The PDK used here is ASAP7 with modified .lib files: the timing, capacitance and power values were changed, while the .lef, .gds and wire RC files are unchanged. All results below are for the modified .lib, and differ from what the original PDK gives.

<file path="src/rtl/alu_pkg.sv">
// Shared encodings for the EX-stage ALU and the iterative multiply/divide unit.
package alu_pkg;

  typedef enum logic [3:0] {
    ALU_ADD  = 4'b0000,
    ALU_SUB  = 4'b0001,
    ALU_AND  = 4'b0010,
    ALU_OR   = 4'b0011,
    ALU_SRL  = 4'b0100,
    ALU_SRA  = 4'b0101,
    ALU_SLL  = 4'b0110,
    ALU_XOR  = 4'b0111,
    ALU_NOR  = 4'b1000,
    ALU_SLT  = 4'b1001,
    ALU_SLTU = 4'b1010,
    ALU_LUI  = 4'b1011
  } alu_op_e;

  typedef enum logic [1:0] {
    MD_MULT  = 2'b00,
    MD_MULTU = 2'b01,
    MD_DIV   = 2'b10,
    MD_DIVU  = 2'b11
  } md_op_e;

  typedef enum logic [1:0] {
    IDLE = 2'b00,
    RUN  = 2'b01,
    DONE = 2'b10
  } md_state_e;

endpackage

</file>
<file path="src/rtl/mdu_iter.sv">
// Iterative radix-2 multiply/divide unit with HI/LO registers: shift-add multiply,
// restoring divide on operand magnitudes, sign fix-up applied on the final step.
module mdu_iter
  import alu_pkg::*;
#(
  parameter int unsigned WIDTH = 32
) (
  input  logic             clk_i,
  input  logic             rst_i,
  input  logic [WIDTH-1:0] a_i,
  input  logic [WIDTH-1:0] b_i,
  input  logic             start_i,
  input  logic [1:0]       op_i,
  input  logic             mthi_i,
  input  logic             mtlo_i,
  output logic             busy_o,
  output logic             done_o,
  output logic [WIDTH-1:0] hi_o,
  output logic [WIDTH-1:0] lo_o
);

  localparam int unsigned CW = $clog2(WIDTH);
  localparam logic [CW-1:0] LastCnt = CW'(WIDTH - 1);

  md_state_e        state_q, state_d;
  logic [CW-1:0]    cnt_q, cnt_d;
  logic [WIDTH-1:0] acc_q, acc_d;    // product high half / partial remainder
  logic [WIDTH-1:0] sh_q, sh_d;      // multiplier / dividend shifting into quotient
  logic [WIDTH-1:0] dvs_q, dvs_d;    // multiplicand / divisor magnitude
  logic [WIDTH-1:0] dvd_q, dvd_d;    // raw dividend, returned as HI on divide by zero
  md_op_e           op_q, op_d;
  logic             negp_q, negp_d;
  logic             negr_q, negr_d;
  logic [WIDTH-1:0] hi_q, hi_d;
  logic [WIDTH-1:0] lo_q, lo_d;

  logic             in_signed, a_neg, b_neg, is_div;
  logic [WIDTH-1:0] a_mag, b_mag, acc_step, sh_step, hi_fix, lo_fix;
  logic [WIDTH:0]   mul_sum, rem_sh, diff;
  logic [2*WIDTH-1:0] prod, prod_fix;

  assign in_signed = (op_i == MD_MULT) || (op_i == MD_DIV);
  assign a_neg     = in_signed & a_i[WIDTH-1];
  assign b_neg     = in_signed & b_i[WIDTH-1];
  assign a_mag     = a_neg ? -a_i : a_i;
  assign b_mag     = b_neg ? -b_i : b_i;
  assign is_div    = (op_q == MD_DIV) || (op_q == MD_DIVU);

  // One radix-2 step of either algorithm.
  always_comb begin
    mul_sum = {1'b0, acc_q} + {1'b0, (sh_q[0] ? dvs_q : {WIDTH{1'b0}})};
    rem_sh  = {acc_q, sh_q[WIDTH-1]};
    diff    = rem_sh - {1'b0, dvs_q};
    if (is_div) begin
      if (diff[WIDTH]) begin
        acc_step = rem_sh[WIDTH-1:0];
        sh_step  = {sh_q[WIDTH-2:0], 1'b0};
      end else begin
        acc_step = diff[WIDTH-1:0];
        sh_step  = {sh_q[WIDTH-2:0], 1'b1};
      end
    end else begin
      acc_step = mul_sum[WIDTH:1];
      sh_step  = {mul_sum[0], sh_q[WIDTH-1:1]};
    end
  end

  // Sign fix-up on the final step's result.
  always_comb begin
    prod     = {acc_step, sh_step};
    prod_fix = negp_q ? -prod : prod;
    if (is_div) begin
      if (dvs_q == '0) begin
        lo_fix = '1;
        hi_fix = dvd_q;
      end else begin
        lo_fix = negp_q ? -sh_step : sh_step;
        hi_fix = negr_q ? -acc_step : acc_step;
      end
    end else begin
      hi_fix = prod_fix[2*WIDTH-1:WIDTH];
      lo_fix = prod_fix[WIDTH-1:0];
    end
  end

  always_comb begin
    state_d = state_q;
    cnt_d   = cnt_q;
    acc_d   = acc_q;
    sh_d    = sh_q;
    dvs_d   = dvs_q;
    dvd_d   = dvd_q;
    op_d    = op_q;
    negp_d  = negp_q;
    negr_d  = negr_q;
    hi_d    = hi_q;
    lo_d    = lo_q;
    case (state_q)
      IDLE, DONE: begin
        state_d = IDLE;
        if (start_i) begin
          state_d = RUN;
          cnt_d   = '0;
          acc_d   = '0;
          sh_d    = a_mag;
          dvs_d   = b_mag;
          dvd_d   = a_i;
          op_d    = md_op_e'(op_i);
          negp_d  = a_neg ^ b_neg;
          negr_d  = a_neg;
        end else begin
          if (mthi_i) hi_d = a_i;
          if (mtlo_i) lo_d = a_i;
        end
      end
      RUN: begin
        acc_d = acc_step;
        sh_d  = sh_step;
        cnt_d = cnt_q + CW'(1);
        if (cnt_q == LastCnt) begin
          state_d = DONE;
          cnt_d   = '0;
          hi_d    = hi_fix;
          lo_d    = lo_fix;
        end
      end
      default: state_d = IDLE;
    endcase
  end

  always_ff @(posedge clk_i or posedge rst_i) begin
    if (rst_i) begin
      state_q <= IDLE;
      cnt_q   <= '0;
      acc_q   <= '0;
      sh_q    <= '0;
      dvs_q   <= '0;
      dvd_q   <= '0;
      op_q    <= MD_MULT;
      negp_q  <= 1'b0;
      negr_q  <= 1'b0;
      hi_q    <= '0;
      lo_q    <= '0;
    end else begin
      state_q <= state_d;
      cnt_q   <= cnt_d;
      acc_q   <= acc_d;
      sh_q    <= sh_d;
      dvs_q   <= dvs_d;
      dvd_q   <= dvd_d;
      op_q    <= op_d;
      negp_q  <= negp_d;
      negr_q  <= negr_d;
      hi_q    <= hi_d;
      lo_q    <= lo_d;
    end
  end

  assign busy_o = (state_q == RUN);
  assign done_o = (state_q == DONE);
  assign hi_o   = hi_q;
  assign lo_o   = lo_q;

endmodule

</file>
<file path="src/rtl/alu_mdu.sv">
// EX-stage combinational ALU plus iterative MDU with HI/LO.
// Define ALU_OVERFLOW_EN to add the signed add/sub overflow output ovf.
module alu_mdu
  import alu_pkg::*;
#(
  parameter int unsigned WIDTH = 32
) (
  input  logic             clk,
  input  logic             reset,
  input  logic [WIDTH-1:0] A,
  input  logic [WIDTH-1:0] B,
  input  logic [3:0]       ALUOp,
  output logic [WIDTH-1:0] C,
  input  logic             md_start,
  input  logic [1:0]       md_op,
  input  logic             mthi,
  input  logic             mtlo,
  output logic             busy,
  output logic             md_done,
  output logic [WIDTH-1:0] hi,
  output logic [WIDTH-1:0] lo
`ifdef ALU_OVERFLOW_EN
  ,
  output logic             ovf
`endif
);

  localparam int unsigned SHW = $clog2(WIDTH);

  logic [SHW-1:0] shamt;
  assign shamt = B[SHW-1:0];

  always_comb begin
    C = '0;
    case (ALUOp)
      ALU_ADD:  C = A + B;
      ALU_SUB:  C = A - B;
      ALU_AND:  C = A & B;
      ALU_OR:   C = A | B;
      ALU_SRL:  C = A >> shamt;
      ALU_SRA:  C = $signed(A) >>> shamt;
      ALU_SLL:  C = A << shamt;
      ALU_XOR:  C = A ^ B;
      ALU_NOR:  C = ~(A | B);
      ALU_SLT:  C = {{(WIDTH-1){1'b0}}, ($signed(A) < $signed(B))};
      ALU_SLTU: C = {{(WIDTH-1){1'b0}}, (A < B)};
      ALU_LUI:  C = B << (WIDTH / 2);
      default:  C = '0;
    endcase
  end

`ifdef ALU_OVERFLOW_EN
  // Overflow: operands (B inverted for sub) agree in sign but the result does not.
  always_comb begin
    ovf = 1'b0;
    if (ALUOp == ALU_ADD) begin
      ovf = (A[WIDTH-1] == B[WIDTH-1]) && (C[WIDTH-1] != A[WIDTH-1]);
    end else if (ALUOp == ALU_SUB) begin
      ovf = (A[WIDTH-1] != B[WIDTH-1]) && (C[WIDTH-1] != A[WIDTH-1]);
    end
  end
`endif

  mdu_iter #(
    .WIDTH(WIDTH)
  ) u_mdu (
    .clk_i   (clk),
    .rst_i   (reset),
    .a_i     (A),
    .b_i     (B),
    .start_i (md_start),
    .op_i    (md_op),
    .mthi_i  (mthi),
    .mtlo_i  (mtlo),
    .busy_o  (busy),
    .done_o  (md_done),
    .hi_o    (hi),
    .lo_o    (lo)
  );

endmodule

</file>
<file path="config.mk">
export PLATFORM = asap7
export DESIGN_NAME = alu_mdu
export DESIGN_NICKNAME = d
export VERILOG_FILES = /design/src/rtl/alu_pkg.sv /design/src/rtl/mdu_iter.sv /design/src/rtl/alu_mdu.sv
export SDC_FILE = /design/constraint.sdc
export NUM_CORES = 2
export LEC_CHECK = 0
export ABC_AREA = 1
export BC_NLDM_LIB_FILES = /design/modified/asap7sc7p5t_AO_RVT_FF_nldm_211120.lib /design/modified/asap7sc7p5t_INVBUF_RVT_FF_nldm_220122.lib /design/modified/asap7sc7p5t_OA_RVT_FF_nldm_211120.lib /design/modified/asap7sc7p5t_SIMPLE_RVT_FF_nldm_211120.lib /design/modified/asap7sc7p5t_SEQ_RVT_FF_nldm_220123.lib
export BUFFER_PORTS_ARGS = -buffer_cell BUFx2_ASAP7_75t_R
export CAP_MARGIN = 20
export CORE_ASPECT_RATIO = 0.5
export CORE_MARGIN = 1.5
export CORE_UTILIZATION = 50
export CORNER = BC
export DETAILED_ROUTE_END_ITERATION = 6
export PLACE_DENSITY = 0.74
export SYNTH_ARGS = -nofsm -noshare
export SYNTH_HDL_FRONTEND = slang
export SYNTH_HIERARCHICAL = 1
export SYNTH_MINIMUM_KEEP_SIZE = 0
export SYNTH_SLANG_ARGS = --single-unit
export TNS_END_PERCENT = 10
</file>
<file path="constraint.sdc">
# times in ps, capacitances in fF
create_clock -name clk -period 830 [get_ports clk]
set_input_delay 83 -clock clk [delete_from_list [all_inputs] [get_ports clk]]
set_output_delay 83 -clock clk [all_outputs]
set_load 1 [all_outputs]
</file>
<file path="asap7_excerpts/config.mk">
# Excerpt of asap7/config.mk
# A value set with ?= is a default, which the design's own settings replace.
export DONT_USE_CELLS          = *x1p*_ASAP7* *xp*_ASAP7*
export DONT_USE_CELLS          += SDF* ICG*
export MIN_ROUTING_LAYER       ?= M2
export MIN_CLK_ROUTING_LAYER   ?= M4
export MAX_ROUTING_LAYER       ?= M7
</file>
<file path="asap7_excerpts/tech.lef">
# Excerpt of asap7/lef/asap7_tech_1x_201209.lef
LAYER M1
  TYPE ROUTING ;
  DIRECTION VERTICAL ;
  PITCH 0.036 ;
  WIDTH 0.018 ;
END M1
LAYER M2
  TYPE ROUTING ;
  DIRECTION HORIZONTAL ;
  WIDTH 0.018 ;
  PITCH 0.045 0.036 ;
END M2
LAYER M3
  TYPE ROUTING ;
  DIRECTION VERTICAL ;
  PITCH 0.036 ;
  WIDTH 0.018 ;
END M3
LAYER M4
  TYPE ROUTING ;
  DIRECTION HORIZONTAL ;
  PITCH 0.048 ;
  WIDTH 0.024 ;
END M4
LAYER M5
  TYPE ROUTING ;
  DIRECTION VERTICAL ;
  PITCH 0.048 ;
  WIDTH 0.024 ;
END M5
LAYER M6
  TYPE ROUTING ;
  DIRECTION HORIZONTAL ;
  PITCH 0.064 ;
  WIDTH 0.032 ;
END M6
LAYER M7
  TYPE ROUTING ;
  DIRECTION VERTICAL ;
  PITCH 0.064 ;
  WIDTH 0.032 ;
  TYPE ROUTING ;
  DIRECTION VERTICAL ;
END M7
# Excerpt of asap7/lef/asap7sc7p5t_28_R_1x_220121a.lef
SITE asap7sc7p5t
  CLASS CORE ;
  SIZE 0.054 BY 0.270 ;
END asap7sc7p5t
</file>
<file path="asap7_excerpts/setRC.tcl">
# Excerpt of asap7/setRC.tcl
# Resistance in kohm and capacitance in fF, per um of wire. Final timing uses extracted values instead.
set_layer_rc -layer M2 -resistance 4.62311E-02 -capacitance 1.84542E-01
set_layer_rc -layer M3 -resistance 3.63251E-02 -capacitance 1.53955E-01
set_layer_rc -layer M4 -resistance 2.03083E-02 -capacitance 1.89434E-01
set_layer_rc -layer M5 -resistance 1.93005E-02 -capacitance 1.71593E-01
set_layer_rc -layer M6 -resistance 1.18619E-02 -capacitance 1.76146E-01
set_layer_rc -layer M7 -resistance 1.25311E-02 -capacitance 1.47030E-01
set_wire_rc -signal -resistance 3.23151E-02 -capacitance 1.73323E-01
set_wire_rc -clock -resistance 5.13971E-02 -capacitance 1.44549E-01
</file>
<file path="asap7_excerpts/modified/cells.lib">
/* modified .lib: these are not the original PDK's values */
/* An excerpt, not the whole library; the values are the modified ones that the flow read. It holds,
   for a selection of cell families, the type with the most instances after synthesis. It also
   covers part of the worst setup path after synthesis. Some of that path's arcs have their delay
   table, with only the index points near the path's slews and loads. Of an arc's conditions, only
   those that set its delay on the path are kept. Further tables are examples, with their first few
   index points only. All files have the units and conditions of the first. Other cells, attributes
   and tables are omitted. */
/* /design/modified/asap7sc7p5t_AO_RVT_FF_nldm_211120.lib (modified) */
library (asap7sc7p5t_AO_RVT_FF_nldm_211120) {
  delay_model : table_lookup;
  capacitive_load_unit (1,ff);
  leakage_power_unit : "1pW";
  time_unit : "1ps";
  voltage_unit : "1V";
  input_threshold_pct_fall : 50;
  input_threshold_pct_rise : 50;
  nom_voltage : 0.77;
  output_threshold_pct_fall : 50;
  output_threshold_pct_rise : 50;
  slew_lower_threshold_pct_fall : 10;
  slew_lower_threshold_pct_rise : 10;
  slew_upper_threshold_pct_fall : 90;
  slew_upper_threshold_pct_rise : 90;
  lu_table_template (delay_template_7x7_x1) {
    variable_1 : input_net_transition;
    variable_2 : total_output_net_capacitance;
  }
  power_lut_template (power_template_7x7_x1) {
    variable_1 : input_transition_time;
    variable_2 : total_output_net_capacitance;
  }
  cell (AOI21x1_ASAP7_75t_R) {
    area : 0.11664;
    leakage_power () {
      value : 178.552;
    }
    pin (Y) {
      direction : output;
      function : "(!A1 * !B) + (!A2 * !B)";
      max_capacitance : 23.04;
      timing () {
        related_pin : "A1";
        timing_sense : negative_unate;
        timing_type : combinational;
        cell_fall (delay_template_7x7_x1) {
          index_1 ("10, 20, 40");
          index_2 ("2.88, 5.76");
          values ( \
            "14.0019, 20.6839", \
            "17.4118, 24.1704", \
            "22.2123, 30.7988" \
          );
        }
      }
      internal_power () {
        related_pin : "B";
        when : "(!A1 * !A2)";
        rise_power (power_template_7x7_x1) {
          index_1 ("5, 10");
          index_2 ("0.36, 0.72, 1.44");
          values ( \
            "0.27608, 0.280145, 0.284369", \
            "0.271434, 0.273689, 0.277667" \
          );
        }
      }
    }
    pin (A1) {
      direction : input;
      capacitance : 1.06622;
    }
    pin (A2) {
      direction : input;
      capacitance : 0.937202;
    }
    pin (B) {
      direction : input;
      capacitance : 1.06779;
    }
  }
}
/* /design/modified/asap7sc7p5t_INVBUF_RVT_FF_nldm_220122.lib (modified) */
library (asap7sc7p5t_INVBUF_RVT_FF_nldm_211120) {
  lu_table_template (delay_template_7x7_x1) {
    variable_1 : input_net_transition;
    variable_2 : total_output_net_capacitance;
  }
  cell (BUFx2_ASAP7_75t_R) {
    area : 0.0729;
    leakage_power () {
      value : 115.682;
    }
    pin (Y) {
      direction : output;
      function : "A";
      max_capacitance : 92.16;
    }
    pin (A) {
      direction : input;
      capacitance : 0.571272;
    }
  }
  cell (BUFx4f_ASAP7_75t_R) {
    area : 0.11664;
    pin (Y) {
      direction : output;
      function : "A";
      max_capacitance : 184.32;
      timing () {
        related_pin : "A";
        timing_sense : positive_unate;
        timing_type : combinational;
        cell_fall (delay_template_7x7_x1) {
          index_1 ("5, 10");
          index_2 ("5.76, 11.52");
          values ( \
            "13.5056, 16.9027", \
            "15.028, 18.4189" \
          );
        }
      }
    }
    pin (A) {
      direction : input;
      capacitance : 1.07905;
    }
  }
  cell (INVx1_ASAP7_75t_R) {
    area : 0.04374;
    leakage_power () {
      value : 47.9458;
    }
    pin (Y) {
      direction : output;
      function : "!A";
      max_capacitance : 46.08;
      timing () {
        related_pin : "A";
        timing_sense : negative_unate;
        timing_type : combinational;
        cell_fall (delay_template_7x7_x1) {
          index_1 ("20, 40");
          index_2 ("1.44, 2.88");
          values ( \
            "11.6842, 16.5127", \
            "14.9692, 21.4984" \
          );
        }
      }
    }
    pin (A) {
      direction : input;
      capacitance : 0.690553;
    }
  }
}
/* /design/modified/asap7sc7p5t_OA_RVT_FF_nldm_211120.lib (modified) */
library (asap7sc7p5t_OA_RVT_FF_nldm_211120) {
  lu_table_template (delay_template_7x7_x1) {
    variable_1 : input_net_transition;
    variable_2 : total_output_net_capacitance;
  }
  power_lut_template (power_template_7x7_x1) {
    variable_1 : input_transition_time;
    variable_2 : total_output_net_capacitance;
  }
  cell (OAI21x1_ASAP7_75t_R) {
    area : 0.11664;
    leakage_power () {
      value : 89.7431;
    }
    pin (Y) {
      direction : output;
      function : "(!A1 * !A2) + (!B)";
      max_capacitance : 46.08;
      timing () {
        related_pin : "A2";
        timing_sense : negative_unate;
        timing_type : combinational;
        cell_rise (delay_template_7x7_x1) {
          index_1 ("10, 20");
          index_2 ("0.72, 1.44");
          values ( \
            "9.41273, 11.4506", \
            "11.3659, 13.6936" \
          );
        }
      }
      internal_power () {
        related_pin : "B";
        when : "(!A1 * A2)";
        rise_power (power_template_7x7_x1) {
          index_1 ("5, 10");
          index_2 ("0.72, 1.44, 2.88");
          values ( \
            "0.390048, 0.39759, 0.40808", \
            "0.381012, 0.385563, 0.395179" \
          );
        }
      }
    }
    pin (A1) {
      direction : input;
      capacitance : 1.54901;
    }
    pin (A2) {
      direction : input;
      capacitance : 1.34865;
    }
    pin (B) {
      direction : input;
      capacitance : 1.72361;
    }
  }
}
/* /design/modified/asap7sc7p5t_SIMPLE_RVT_FF_nldm_211120.lib (modified) */
library (asap7sc7p5t_SIMPLE_RVT_FF_nldm_250407) {
  lu_table_template (delay_template_7x7) {
    variable_1 : input_net_transition;
    variable_2 : total_output_net_capacitance;
  }
  cell (AND2x2_ASAP7_75t_R) {
    area : 0.08748;
    cell_leakage_power : 146.223;
    leakage_power () {
      value : 146.223;
    }
    pin (Y) {
      direction : output;
      function : "(A * B)";
      max_capacitance : 92.16;
    }
    pin (A) {
      direction : input;
      capacitance : 0.593803;
    }
    pin (B) {
      direction : input;
      capacitance : 0.605862;
    }
  }
  cell (AND4x1_ASAP7_75t_R) {
    area : 0.10206;
    pin (Y) {
      direction : output;
      function : "(A * B * C * D)";
      max_capacitance : 46.08;
      timing () {
        related_pin : "A";
        timing_sense : positive_unate;
        timing_type : combinational;
        cell_rise (delay_template_7x7) {
          index_1 ("20, 40");
          index_2 ("1.44, 2.88, 5.76");
          values ( \
            "25.3975, 30.166, 38.4909", \
            "29.1974, 34.1042, 42.5674" \
          );
        }
      }
    }
    pin (A) {
      direction : input;
      capacitance : 0.69047;
    }
    pin (B) {
      direction : input;
      capacitance : 0.644552;
    }
    pin (C) {
      direction : input;
      capacitance : 0.642717;
    }
    pin (D) {
      direction : input;
      capacitance : 0.661559;
    }
  }
  cell (FAx1_ASAP7_75t_R) {
    area : 0.20412;
    cell_leakage_power : 226.871;
    leakage_power () {
      value : 226.871;
    }
    pin (CON) {
      direction : output;
      function : "(!A * !B) + (!A * !CI) + (!B * !CI)";
      max_capacitance : 46.08;
      timing () {
        related_pin : "CI";
        timing_sense : negative_unate;
        timing_type : combinational;
        when : "(A * !B)";
        cell_fall (delay_template_7x7) {
          index_1 ("5, 10, 20");
          index_2 ("1.44, 2.88");
          values ( \
            "19.2203, 27.371", \
            "21.2384, 29.4276", \
            "25.3531, 33.5646" \
          );
        }
      }
    }
    pin (SN) {
      direction : output;
      function : "(A * B * !CI) + (A * !B * CI) + (!A * B * CI) + (!A * !B * !CI)";
      max_capacitance : 46.08;
    }
    pin (A) {
      direction : input;
      capacitance : 1.75722;
    }
    pin (B) {
      direction : input;
      capacitance : 1.9281;
    }
    pin (CI) {
      direction : input;
      capacitance : 1.42011;
    }
  }
  cell (NAND2x1_ASAP7_75t_R) {
    area : 0.08748;
    cell_leakage_power : 89.818;
    leakage_power () {
      value : 89.818;
    }
    pin (Y) {
      direction : output;
      function : "(!A) + (!B)";
      max_capacitance : 46.08;
      timing () {
        related_pin : "A";
        timing_sense : negative_unate;
        timing_type : combinational;
        cell_rise (delay_template_7x7) {
          index_1 ("20, 40, 80");
          index_2 ("0.72, 1.44");
          values ( \
            "17.212, 20.5673", \
            "23.0895, 27.4016", \
            "31.6779, 37.3341" \
          );
        }
      }
    }
    pin (A) {
      direction : input;
      capacitance : 1.33794;
    }
    pin (B) {
      direction : input;
      capacitance : 1.33988;
    }
  }
  cell (NOR2x1_ASAP7_75t_R) {
    area : 0.08748;
    cell_leakage_power : 50.4602;
    leakage_power () {
      value : 50.4602;
    }
    pin (Y) {
      direction : output;
      function : "(!A * !B)";
      max_capacitance : 46.08;
      timing () {
        related_pin : "A";
        timing_sense : negative_unate;
        timing_type : combinational;
        cell_fall (delay_template_7x7) {
          index_1 ("5, 10");
          index_2 ("0.72, 1.44");
          values ( \
            "8.49918, 10.6761", \
            "10.339, 12.5375" \
          );
        }
      }
    }
    pin (A) {
      direction : input;
      capacitance : 1.03497;
    }
    pin (B) {
      direction : input;
      capacitance : 1.04898;
    }
  }
  cell (OR4x1_ASAP7_75t_R) {
    area : 0.10206;
    cell_leakage_power : 73.0704;
    leakage_power () {
      value : 73.0704;
    }
    pin (Y) {
      direction : output;
      function : "(A) + (B) + (C) + (D)";
      max_capacitance : 46.08;
      timing () {
        related_pin : "A";
        timing_sense : positive_unate;
        timing_type : combinational;
        cell_rise (delay_template_7x7) {
          index_1 ("5, 10, 20");
          index_2 ("0.72, 1.44, 2.88");
          values ( \
            "13.4926, 16.2785, 21.5031", \
            "15.4205, 18.2097, 23.4496", \
            "18.0779, 20.9228, 26.2073" \
          );
        }
      }
    }
    pin (A) {
      direction : input;
      capacitance : 0.735762;
    }
    pin (B) {
      direction : input;
      capacitance : 0.687282;
    }
    pin (C) {
      direction : input;
      capacitance : 0.685814;
    }
    pin (D) {
      direction : input;
      capacitance : 0.706096;
    }
  }
  cell (TIEHIx1_ASAP7_75t_R) {
    area : 0.04374;
    cell_leakage_power : 0.916737;
    leakage_power () {
      value : 0.916737;
    }
    pin (H) {
      direction : output;
      function : "1";
    }
  }
  cell (XOR2x2_ASAP7_75t_R) {
    area : 0.16038;
    cell_leakage_power : 219.231;
    leakage_power () {
      value : 219.231;
    }
    pin (Y) {
      direction : output;
      function : "(A * !B) + (!A * B)";
      max_capacitance : 92.16;
      timing () {
        related_pin : "A";
        timing_sense : non_unate;
        timing_type : combinational;
        cell_fall (delay_template_7x7) {
          index_1 ("10, 20, 40");
          index_2 ("1.44, 2.88");
          values ( \
            "17.4448, 19.6596", \
            "20.1848, 22.388", \
            "24.8204, 27.0915" \
          );
        }
      }
    }
    pin (A) {
      direction : input;
      capacitance : 0.955993;
    }
    pin (B) {
      direction : input;
      capacitance : 1.03847;
    }
  }
}
/* /design/modified/asap7sc7p5t_SEQ_RVT_FF_nldm_220123.lib (modified) */
library (asap7sc7p5t_SEQ_RVT_FF_nldm_220123) {
  lu_table_template (delay_template_7x7) {
    variable_1 : input_net_transition;
    variable_2 : total_output_net_capacitance;
  }
  power_lut_template (passive_power_template_7x1) {
    variable_1 : input_transition_time;
  }
  cell (DFFASRHQNx1_ASAP7_75t_R) {
    area : 0.37908;
    leakage_power () {
      value : 278.38;
    }
    pin (QN) {
      direction : output;
      function : "IQN";
      max_capacitance : 46.08;
      timing () {
        related_pin : "CLK";
        timing_sense : non_unate;
        timing_type : rising_edge;
        cell_rise (delay_template_7x7) {
          index_1 ("5, 10, 20");
          index_2 ("1.44, 2.88, 5.76");
          values ( \
            "42.0948, 48.1576, 58.2227", \
            "43.681, 49.7467, 59.8098", \
            "46.4976, 52.5627, 62.6289" \
          );
        }
      }
    }
    pin (CLK) {
      direction : input;
      capacitance : 0.422648;
      internal_power () {
        when : "(!D * !RESETN * !SETN * !QN)";
        rise_power (passive_power_template_7x1) {
          index_1 ("5, 10, 20");
          values ( \
            "0.28098, 0.276914, 0.272976" \
          );
        }
      }
    }
    pin (D) {
      direction : input;
      capacitance : 0.52368;
    }
    pin (RESETN) {
      direction : input;
      capacitance : 0.674444;
    }
    pin (SETN) {
      direction : input;
      capacitance : 0.978146;
    }
    ff (IQN,IQNN) {
      clear : "!SETN";
      clocked_on : "CLK";
      next_state : "!D";
      preset : "!RESETN";
    }
  }
}
</file>
Results with the modified .lib:
Word-level counts from Yosys, hierarchy flattened

Index checks and enable logic that the tools add are counted.
W data, S select, Z words.

Bits of input ports: 75
Flip-flop bits (word level): 203
Output and inout port bits: 98

Bitwise operators: 7
Multiplexer cells: 33
Eq/ne operators: 22
Shift operators: 3
$lt $le $gt $ge: 2
Reduce and logical (&&, ||, !) cells: 12
Add/subtract/negate cells: 10

Operators by type and width:

| kind                 | count |
|---|---|
| $mux W32             | 20 |
| $pmux W32 S12        | 1 |
| $pmux W32 S2         | 4 |
| $neg A32 Y32         | 4 |
| $lt A32 B32 Y1       | 2 |
| $mux W64             | 1 |
| $neg A64 Y64         | 1 |
| $add A32 B32 Y33     | 1 |
| $sub A33 B32 Y33     | 1 |
| $add A32 B32 Y32     | 1 |
| $and A32 B32 Y32     | 1 |
| $logic_not A32 Y1    | 1 |
| $not A32 Y32         | 1 |
| $or A32 B32 Y32      | 1 |
| $shl A32 B5 Y32      | 1 |
| $shr A32 B5 Y32      | 1 |
| $sshr A32 B5 Y32     | 1 |
| $sub A32 B32 Y32     | 1 |
| $xor A32 B32 Y32     | 1 |
| $eq A4 B3 Y1 const B | 4 |
| $eq A4 B4 Y1 const B | 4 |
| $mux W5              | 2 |
| $pmux W5 S2          | 1 |
| $eq A2 B2 Y1 const B | 4 |
| 19 further kinds     | 29 |

Longest topological paths before layout

Depth after elaboration: 9
Depth in mapped cells: 23

Hierarchy

The synthesis kept the hierarchy.

By module, submodules not included:

| module   | cells each | instances | area an instance (µm²) |
|---|---|---|---|
| mdu_iter | 2892       | 1         | 331.433 |
| alu_mdu  | 1830       | 1         | 180.690 |

Least setup slack after synthesis

Ideal clock, no wire load.

Path type: reg-to-reg
From: reg u_mdu.sh_q[31]
To: reg u_mdu.hi_q[17] (netlist: u_mdu/hi_o[17])
Path slack: 356.0 ps
Path buffers: 1
Arrival time: 458.3 ps
Period minus slack after synthesis: 474.0 ps
Stages on the path, launching flop included: 21
Path through: DFFASRHQNx1 INVx1 NOR2x1 FAx1 NAND2x1 AOI21x1 AOI21x1 OAI21x1 AOI21x1 XOR2x2 BUFx4f AOI21x1 AND3x1 AND4x1 AND2x2 NAND2x1 OA21x2 AOI21x1 AND2x2 NOR2x1 OAI21x1

Cells in the longest elaborated chain, start to end: 9
Elaborated cells between the ends (all ways): 13
Classes of those cells: add/sub: 3; mux: 10

RTL lines:

| what                     | RTL line        | RTL |
|---|---|---|
| start: declaration       | mdu_iter.sv:28  | `logic [WIDTH-1:0] sh_q, sh_d;` |
| start signal: assignment | mdu_iter.sv:136 | `sh_q <= '0;` |
| start signal: assignment | mdu_iter.sv:148 | `sh_q <= sh_d;` |
| $sub A33 B32 Y33         | mdu_iter.sv:53  | `diff = rem_sh - {1'b0, dvs_q};` |
| $mux W32                 | mdu_iter.sv:55  | `if (diff[WIDTH]) begin` |
| $mux W32                 | mdu_iter.sv:54  | `if (is_div) begin` |
| $neg A32 Y32             | mdu_iter.sv:78  | `hi_fix = negr_q ? -acc_step : acc_step;` |
| $mux W32                 | mdu_iter.sv:78  |  |
| $mux W32                 | mdu_iter.sv:73  | `if (dvs_q == '0) begin` |
| $mux W32 (*)             | mdu_iter.sv:72  | `if (is_div) begin` |
| $mux W32 (*)             | mdu_iter.sv:120 | `if (cnt_q == LastCnt) begin` |
| $pmux W32 S2 (*)         | mdu_iter.sv:98  | `case (state_q)` |
| end signal: assignment   | mdu_iter.sv:154 | `hi_q <= hi_d;` |
| end: declaration         | mdu_iter.sv:34  | `logic [WIDTH-1:0] hi_q, hi_d;` |

Every way passes the cells marked *; elsewhere a longest branch is shown, timed or not. The select of a mux whose other input is x is not followed.
A chain may end at the register's enable or synchronous reset.

Worst setup path in the final report

From: reg u_mdu.sh_q[0]
To: reg u_mdu.hi_q[24] (netlist: u_mdu/hi_o[24])

Cells in the longest elaborated chain, start to end: 9
Elaborated cells between the ends (all ways): 12
Classes of those cells: add/sub: 3; mux: 9

RTL lines:

| what             | RTL line        | RTL |
|---|---|---|
| $mux W32         | mdu_iter.sv:51  | `mul_sum = {1'b0, acc_q} + {1'b0, (sh_q[0] ? dvs_q : {WIDTH{1'b0}})};` |
| $add A32 B32 Y33 | mdu_iter.sv:51  |  |
| $mux W32         | mdu_iter.sv:54  |  |
| $neg A32 Y32     | mdu_iter.sv:78  |  |
| $mux W32         | mdu_iter.sv:78  |  |
| $mux W32         | mdu_iter.sv:73  |  |
| $mux W32 (*)     | mdu_iter.sv:72  |  |
| $mux W32 (*)     | mdu_iter.sv:120 |  |
| $pmux W32 S2 (*) | mdu_iter.sv:98  |  |

Marked as above.

Use of the excerpt's cells after synthesis

Instances and area:

| library cell                  | count | total area (µm²) |
|---|---|---|
| INVx1                         | 604   | 26.419 |
| NOR2x1                        | 583   | 51.001 |
| AOI21x1                       | 558   | 65.085 |
| OAI21x1                       | 470   | 54.821 |
| AND2x2                        | 416   | 36.392 |
| NAND2x1                       | 231   | 20.208 |
| BUFx2                         | 210   | 15.309 |
| DFFASRHQNx1                   | 202   | 76.574 |
| XOR2x2                        | 191   | 30.633 |
| AND4x1                        | 34    | 3.470 |
| OR4x1                         | 23    | 2.347 |
| BUFx4f                        | 6     | 0.700 |
| FAx1                          | 5     | 1.021 |
| TIEHIx1                       | 1     | 0.044 |
| types not in the excerpt (35) | 1188  | 128.100 |
| all cells                     | 4722  | 512.122 |

Worst setup path after synthesis, arc by arc

Ideal clock, no wire load.

Path type: reg-to-reg
Launch clock arrival: 0.0 ps

Arcs:

| library cell | timing arc | transitions  | slew at the input (ps) | fanout | load (fF) | cell delay (ps) |
|---|---|---|---|---|---|---|
| DFFASRHQNx1  | CLK -> QN  | rise -> rise | 0.0                    | 5      | 4.08      | 50.8 |
| INVx1        | A -> Y     | rise -> fall | 35.7                   | 2      | 2.54      | 19.0 |
| NOR2x1       | B -> Y     | fall -> rise | 23.5                   | 1      | 1.42      | 15.1 |
| FAx1         | CI -> CON  | rise -> fall | 19.4                   | 2      | 2.33      | 30.2 |
| NAND2x1      | A -> Y     | fall -> rise | 46.6                   | 1      | 1.05      | 26.6 |
| AOI21x1      | A1 -> Y    | rise -> fall | 28.3                   | 3      | 2.96      | 19.6 |
| AOI21x1      | A1 -> Y    | fall -> rise | 25.5                   | 3      | 3.67      | 22.1 |
| OAI21x1      | A2 -> Y    | rise -> fall | 31.4                   | 3      | 2.76      | 15.7 |
| AOI21x1      | A2 -> Y    | fall -> rise | 21.4                   | 2      | 1.76      | 16.0 |
| XOR2x2       | A -> Y     | rise -> fall | 20.3                   | 2      | 2.39      | 21.7 |
| BUFx4f       | A -> Y     | fall -> fall | 9.5                    | 10     | 10.00     | 17.4 |
| AOI21x1      | A2 -> Y    | fall -> rise | 14.1                   | 10     | 7.02      | 29.8 |
| AND3x1       | A -> Y     | rise -> rise | 52.8                   | 3      | 2.67      | 31.0 |
| AND4x1       | A -> Y     | rise -> rise | 20.9                   | 4      | 3.23      | 31.4 |
| AND2x2       | B -> Y     | rise -> rise | 24.8                   | 4      | 4.67      | 24.5 |
| NAND2x1      | B -> Y     | rise -> fall | 17.9                   | 4      | 3.33      | 19.9 |
| OA21x2       | A1 -> Y    | fall -> fall | 27.6                   | 1      | 0.94      | 22.1 |
| AOI21x1      | A2 -> Y    | fall -> rise | 7.8                    | 1      | 0.59      | 9.1 |
| AND2x2       | A -> Y     | rise -> rise | 15.3                   | 1      | 1.00      | 15.6 |
| NOR2x1       | A -> Y     | rise -> fall | 7.3                    | 1      | 1.35      | 11.2 |
| OAI21x1      | A2 -> Y    | fall -> rise | 13.7                   | 1      | 0.52      | 9.6 |

Arrival time: 458.3 ps
Required time: 814.3 ps
Path slack: 356.0 ps

Results with the modified .lib:
==> impl_results.md <==
* Clock Latency Late Sink at 53 ps
* H-tree depth at 1
* Initial Utilization at between 50 and 60%
* CP peak stage delay at 122 ps
* Max_cap viols at 0
* Layout Cells excl Fill at 5075
* Yosys top cell by area: DFFASRHQNx1
* Setup TNS at 0 ps
* Async SR Flop Fraction at 100.0%
* Violated checks: max-slew violations
* Final setup viols at 0
* # hold bufs at CTS at 0
* Ys flop type: DFFASRHQNx1
* Total gr overflow at 0
* Endpoint type of the worst setup path: flip-flop
* Total wire length at 16.23 mm
* CP startpoint kind: flip-flop
* Area post-placement at between 500 and 600 um^2
* Port Buffers at 172
* CTS sink cnt at ~200
* Worst vdd ir at approximately 4.7 mV
* Part of the cycle the worst path needs at 78.04%
* GRT Overall Usage at between 15 and 20%
* CTS buffer count at 13
* # fillers at approximately 5300
* Number of library cell types mapped by synthesis at ~50
* Diodes inserted at 0
* Residual DRC at 0
* Cell chain of the critical path: NOR2x1 -> NAND2x1 -> FAx1 -> NAND2x1 -> OAI21x1 -> AOI21x1 -> OAI21x1 -> AOI21x1 -> XOR2x2 -> NOR2x1 -> INVx1 -> OAI21x1 -> NOR2x1 -> AND4x1 -> AOI21x1 -> XOR2x2 -> NOR2x1 -> OAI21x1 -> NOR2x1 -> OAI21x1
* Layout cell share with drive strength beyond 1 at 24.22%
* Final Net Count at just under 5000
* Combinational Power Share at 81.3%
* Largest net degree at the start of global routing at 134
* Final WS setup at ~180 ps
* Leading cell type in the layout, fill and taps excluded: INVx1
* Pwr Total at 5865 uW
* Switch share at a little under 60%
* Mean Syn Cell Area at 0.1085 um^2
* Io pins at 173
* Setup WS pre-CTS at 210.5 ps
* Synth Warn # at 33
* Synth-to-layout area growth at 2.779%
* Max Fclk at about 1500 MHz
* Slowest stage cell, crit path: DFFASRHQNx1
* Max Transition Viols Final at 7
* Post-Layout Inst Area at 526.4 um^2
* CP Max Fanout at 21
* # resized after CTS at 0
* CTS root buf: BUFx16f
* Floorplan Core Area at 1013 um^2
* Status: complete, but fails checks
* TritonCTS clock tree: done
* Post-Syn Instances at 4722
* Fin crit period at 647.7 ps
* Worst Tran Pin Value at 324.2 ps
* RSZ-0062 raised after global routing: no
* CP Data Required Time at 866 ps
* Largest cells by area after synthesis: DFFASRHQNx1 15%, AOI21x1 13%, OAI21x1 11%
* Full die area at 1237 um^2
* Routability Congestion at 0.6878
* HPWL Detailed at 12.93 mm
* Placed insts at approximately 5100
* Hold Violations, Final at 0
* Clk slew on worst S/H paths at approximately 12 ps
* Most frequent cells in the layout: 598 x INVx1, 581 x NOR2x1, 558 x AOI21x1
* Reg area at 76.57 um^2
* Row Count at 83
* Register area share after synthesis at 14.95%
* Setup CP Type: reg -> reg
* HP Class: reg -> reg
* Area of the multi-input gates at around 380 um^2
* Max-slew headroom at -1.308%
* Routed Antenna Nets at 0
* Clk_skew at 4.548 ps
* CP Data Arrival Time at 684 ps
* Leak at 0.4662 uW
* Drt pass-1 iters at 4
* Post-Syn Area at 512.1 um^2
* Wire length per cell at about 3.2 um
* Die span in x at 48.26 um
* Clock buffer depth at 3
* Setup Buffers After CTS at 0
* Drt via density at 8.787
* First-pass GRT wire length at between 20 and 25 mm
* Top cell type's share of synthesized area at between 10% and 20%
* P per Cell Area at roughly 11000 nW/um^2
* Vias in the first global route at 38207
* Die Ht at around 26 um
* Vias after detailed routing at 44595
* 1st-iter DRT viols at 869
* Psw at 3460 uW
* Clk pwr share at 4.8%
* Seq pwr share at between 10 and 15%
* Synthesized flop and latch total at 202
* Internal at between 2000 and 2500 uW
metal layers:
layer  wire (um)  track usage (%)  up-vias
M7             0                0        -
M6            58           0.4716        0
M5           648            3.504       16
M2          4922            33.17    24103
M1             -                -    15693
M3          7770            31.25     4297
M4          2832            5.856      486
metrics by stage:
step	hold slack, ps	util (%)
floorplan	38.94	-
global placement	40.30	51.36
detailed placement	40.66	51.36
CTS	40.92	51.97
global route	41.91	51.97
finish	40.88	51.97
Yosys cell counts, types with 15 or more instances:
cell type / number
OA211x2: 31
AOI211x1: 21
NAND2x1: 231
BUFx2: 210
XOR2x2: 191
AND3x1: 220
AOI21x1: 558
BUFx3: 43
OR4x1: 23
OAI21x1: 470
AO22x1: 17
XNOR2x2: 86
AND2x2: 416
OA21x2: 125
AO21x1: 351
INVx1: 604
DFFASRHQNx1: 202
AOI22x1: 59
NOR2x2: 20
NAND2x2: 20
INVx2: 31
NOR3x1: 15
AND4x1: 34
NOR2x1: 583
AO32x1: 37
cell type report:
class	instances	share of cell area, %
clock buffer	16	1.089
inverter	638	5.429
multi-input combinational	3606	73.13
timing repair buffer	199	2.897
tie	202	1.679
clock inverter	4	0.07479
sequential	202	14.55
tap	208	1.152
kinds of logic (layout without fill, tap and decap cells):
family | after synthesis | count (layout) | synth area share (%)
AND/OR/NAND/NOR | 1610 | 1610 | 28.61
AO/OA/AOI/OAI | 1711 | 1711 | 37.54
adder cells (fa/ha/maj) | 5 | 5 | 0.1993
other | 1 | 202 | 0.008541
buffers and inverters | 913 | 857 | 9.910
flip-flops | 202 | 202 | 14.95
XOR/XNOR | 280 | 280 | 8.777
sequential cells by signal, indices dropped and copies added, names as in the netlist:
register	count
u_mdu/acc_q	32
u_mdu/cnt_q	5
u_mdu/dvd_q	32
u_mdu/dvs_q	32
u_mdu/hi_o	32
u_mdu/lo_o	32
u_mdu/negp_q	1
u_mdu/negr_q	1
u_mdu/op_q	1
u_mdu/sh_q	32
u_mdu/state_q	2
worst paths after layout:
path | startpoint | to | slack, ps | cells after the start
setup / recovery | u_mdu/sh_q[0] | u_mdu/hi_o[24] | 182 | 20
hold / removal | u_mdu/dvd_q[31] | u_mdu/dvd_q[31] | 41 | 1
setup reg to reg | u_mdu/sh_q[0] | u_mdu/hi_o[24] | 182 | 20
hold reg to reg | u_mdu/dvd_q[31] | u_mdu/dvd_q[31] | 41 | 1
max in group asynchronous | reset | u_mdu/state_q[1] | 624 | 3
min in group asynchronous | reset | u_mdu/dvs_q[19] | 55 | 2
critical path, delay by kind of cell, from the launching register on:
kind | cells | cell delay (ps)
AO/OA/AOI/OAI | 8 | 147
XOR/XNOR | 2 | 49
buffers and inverters | 1 | 23
flip-flops | 1 | 122
adder cells (fa/ha/maj) | 1 | 51
AND/OR/NAND/NOR | 8 | 227
power groups by stage:
stage                     Sequential, uW  Combinational [uW]  Clock [uW]
final                                814                4770         284
after CTS                            804                4650         280
after global routing                 820                4900         291
after detailed placement             810                4630           0
after floorplan                      707                4170           0
after global placement               807                4600           0
No activity file was read; power rests on OpenSTA's default activity.
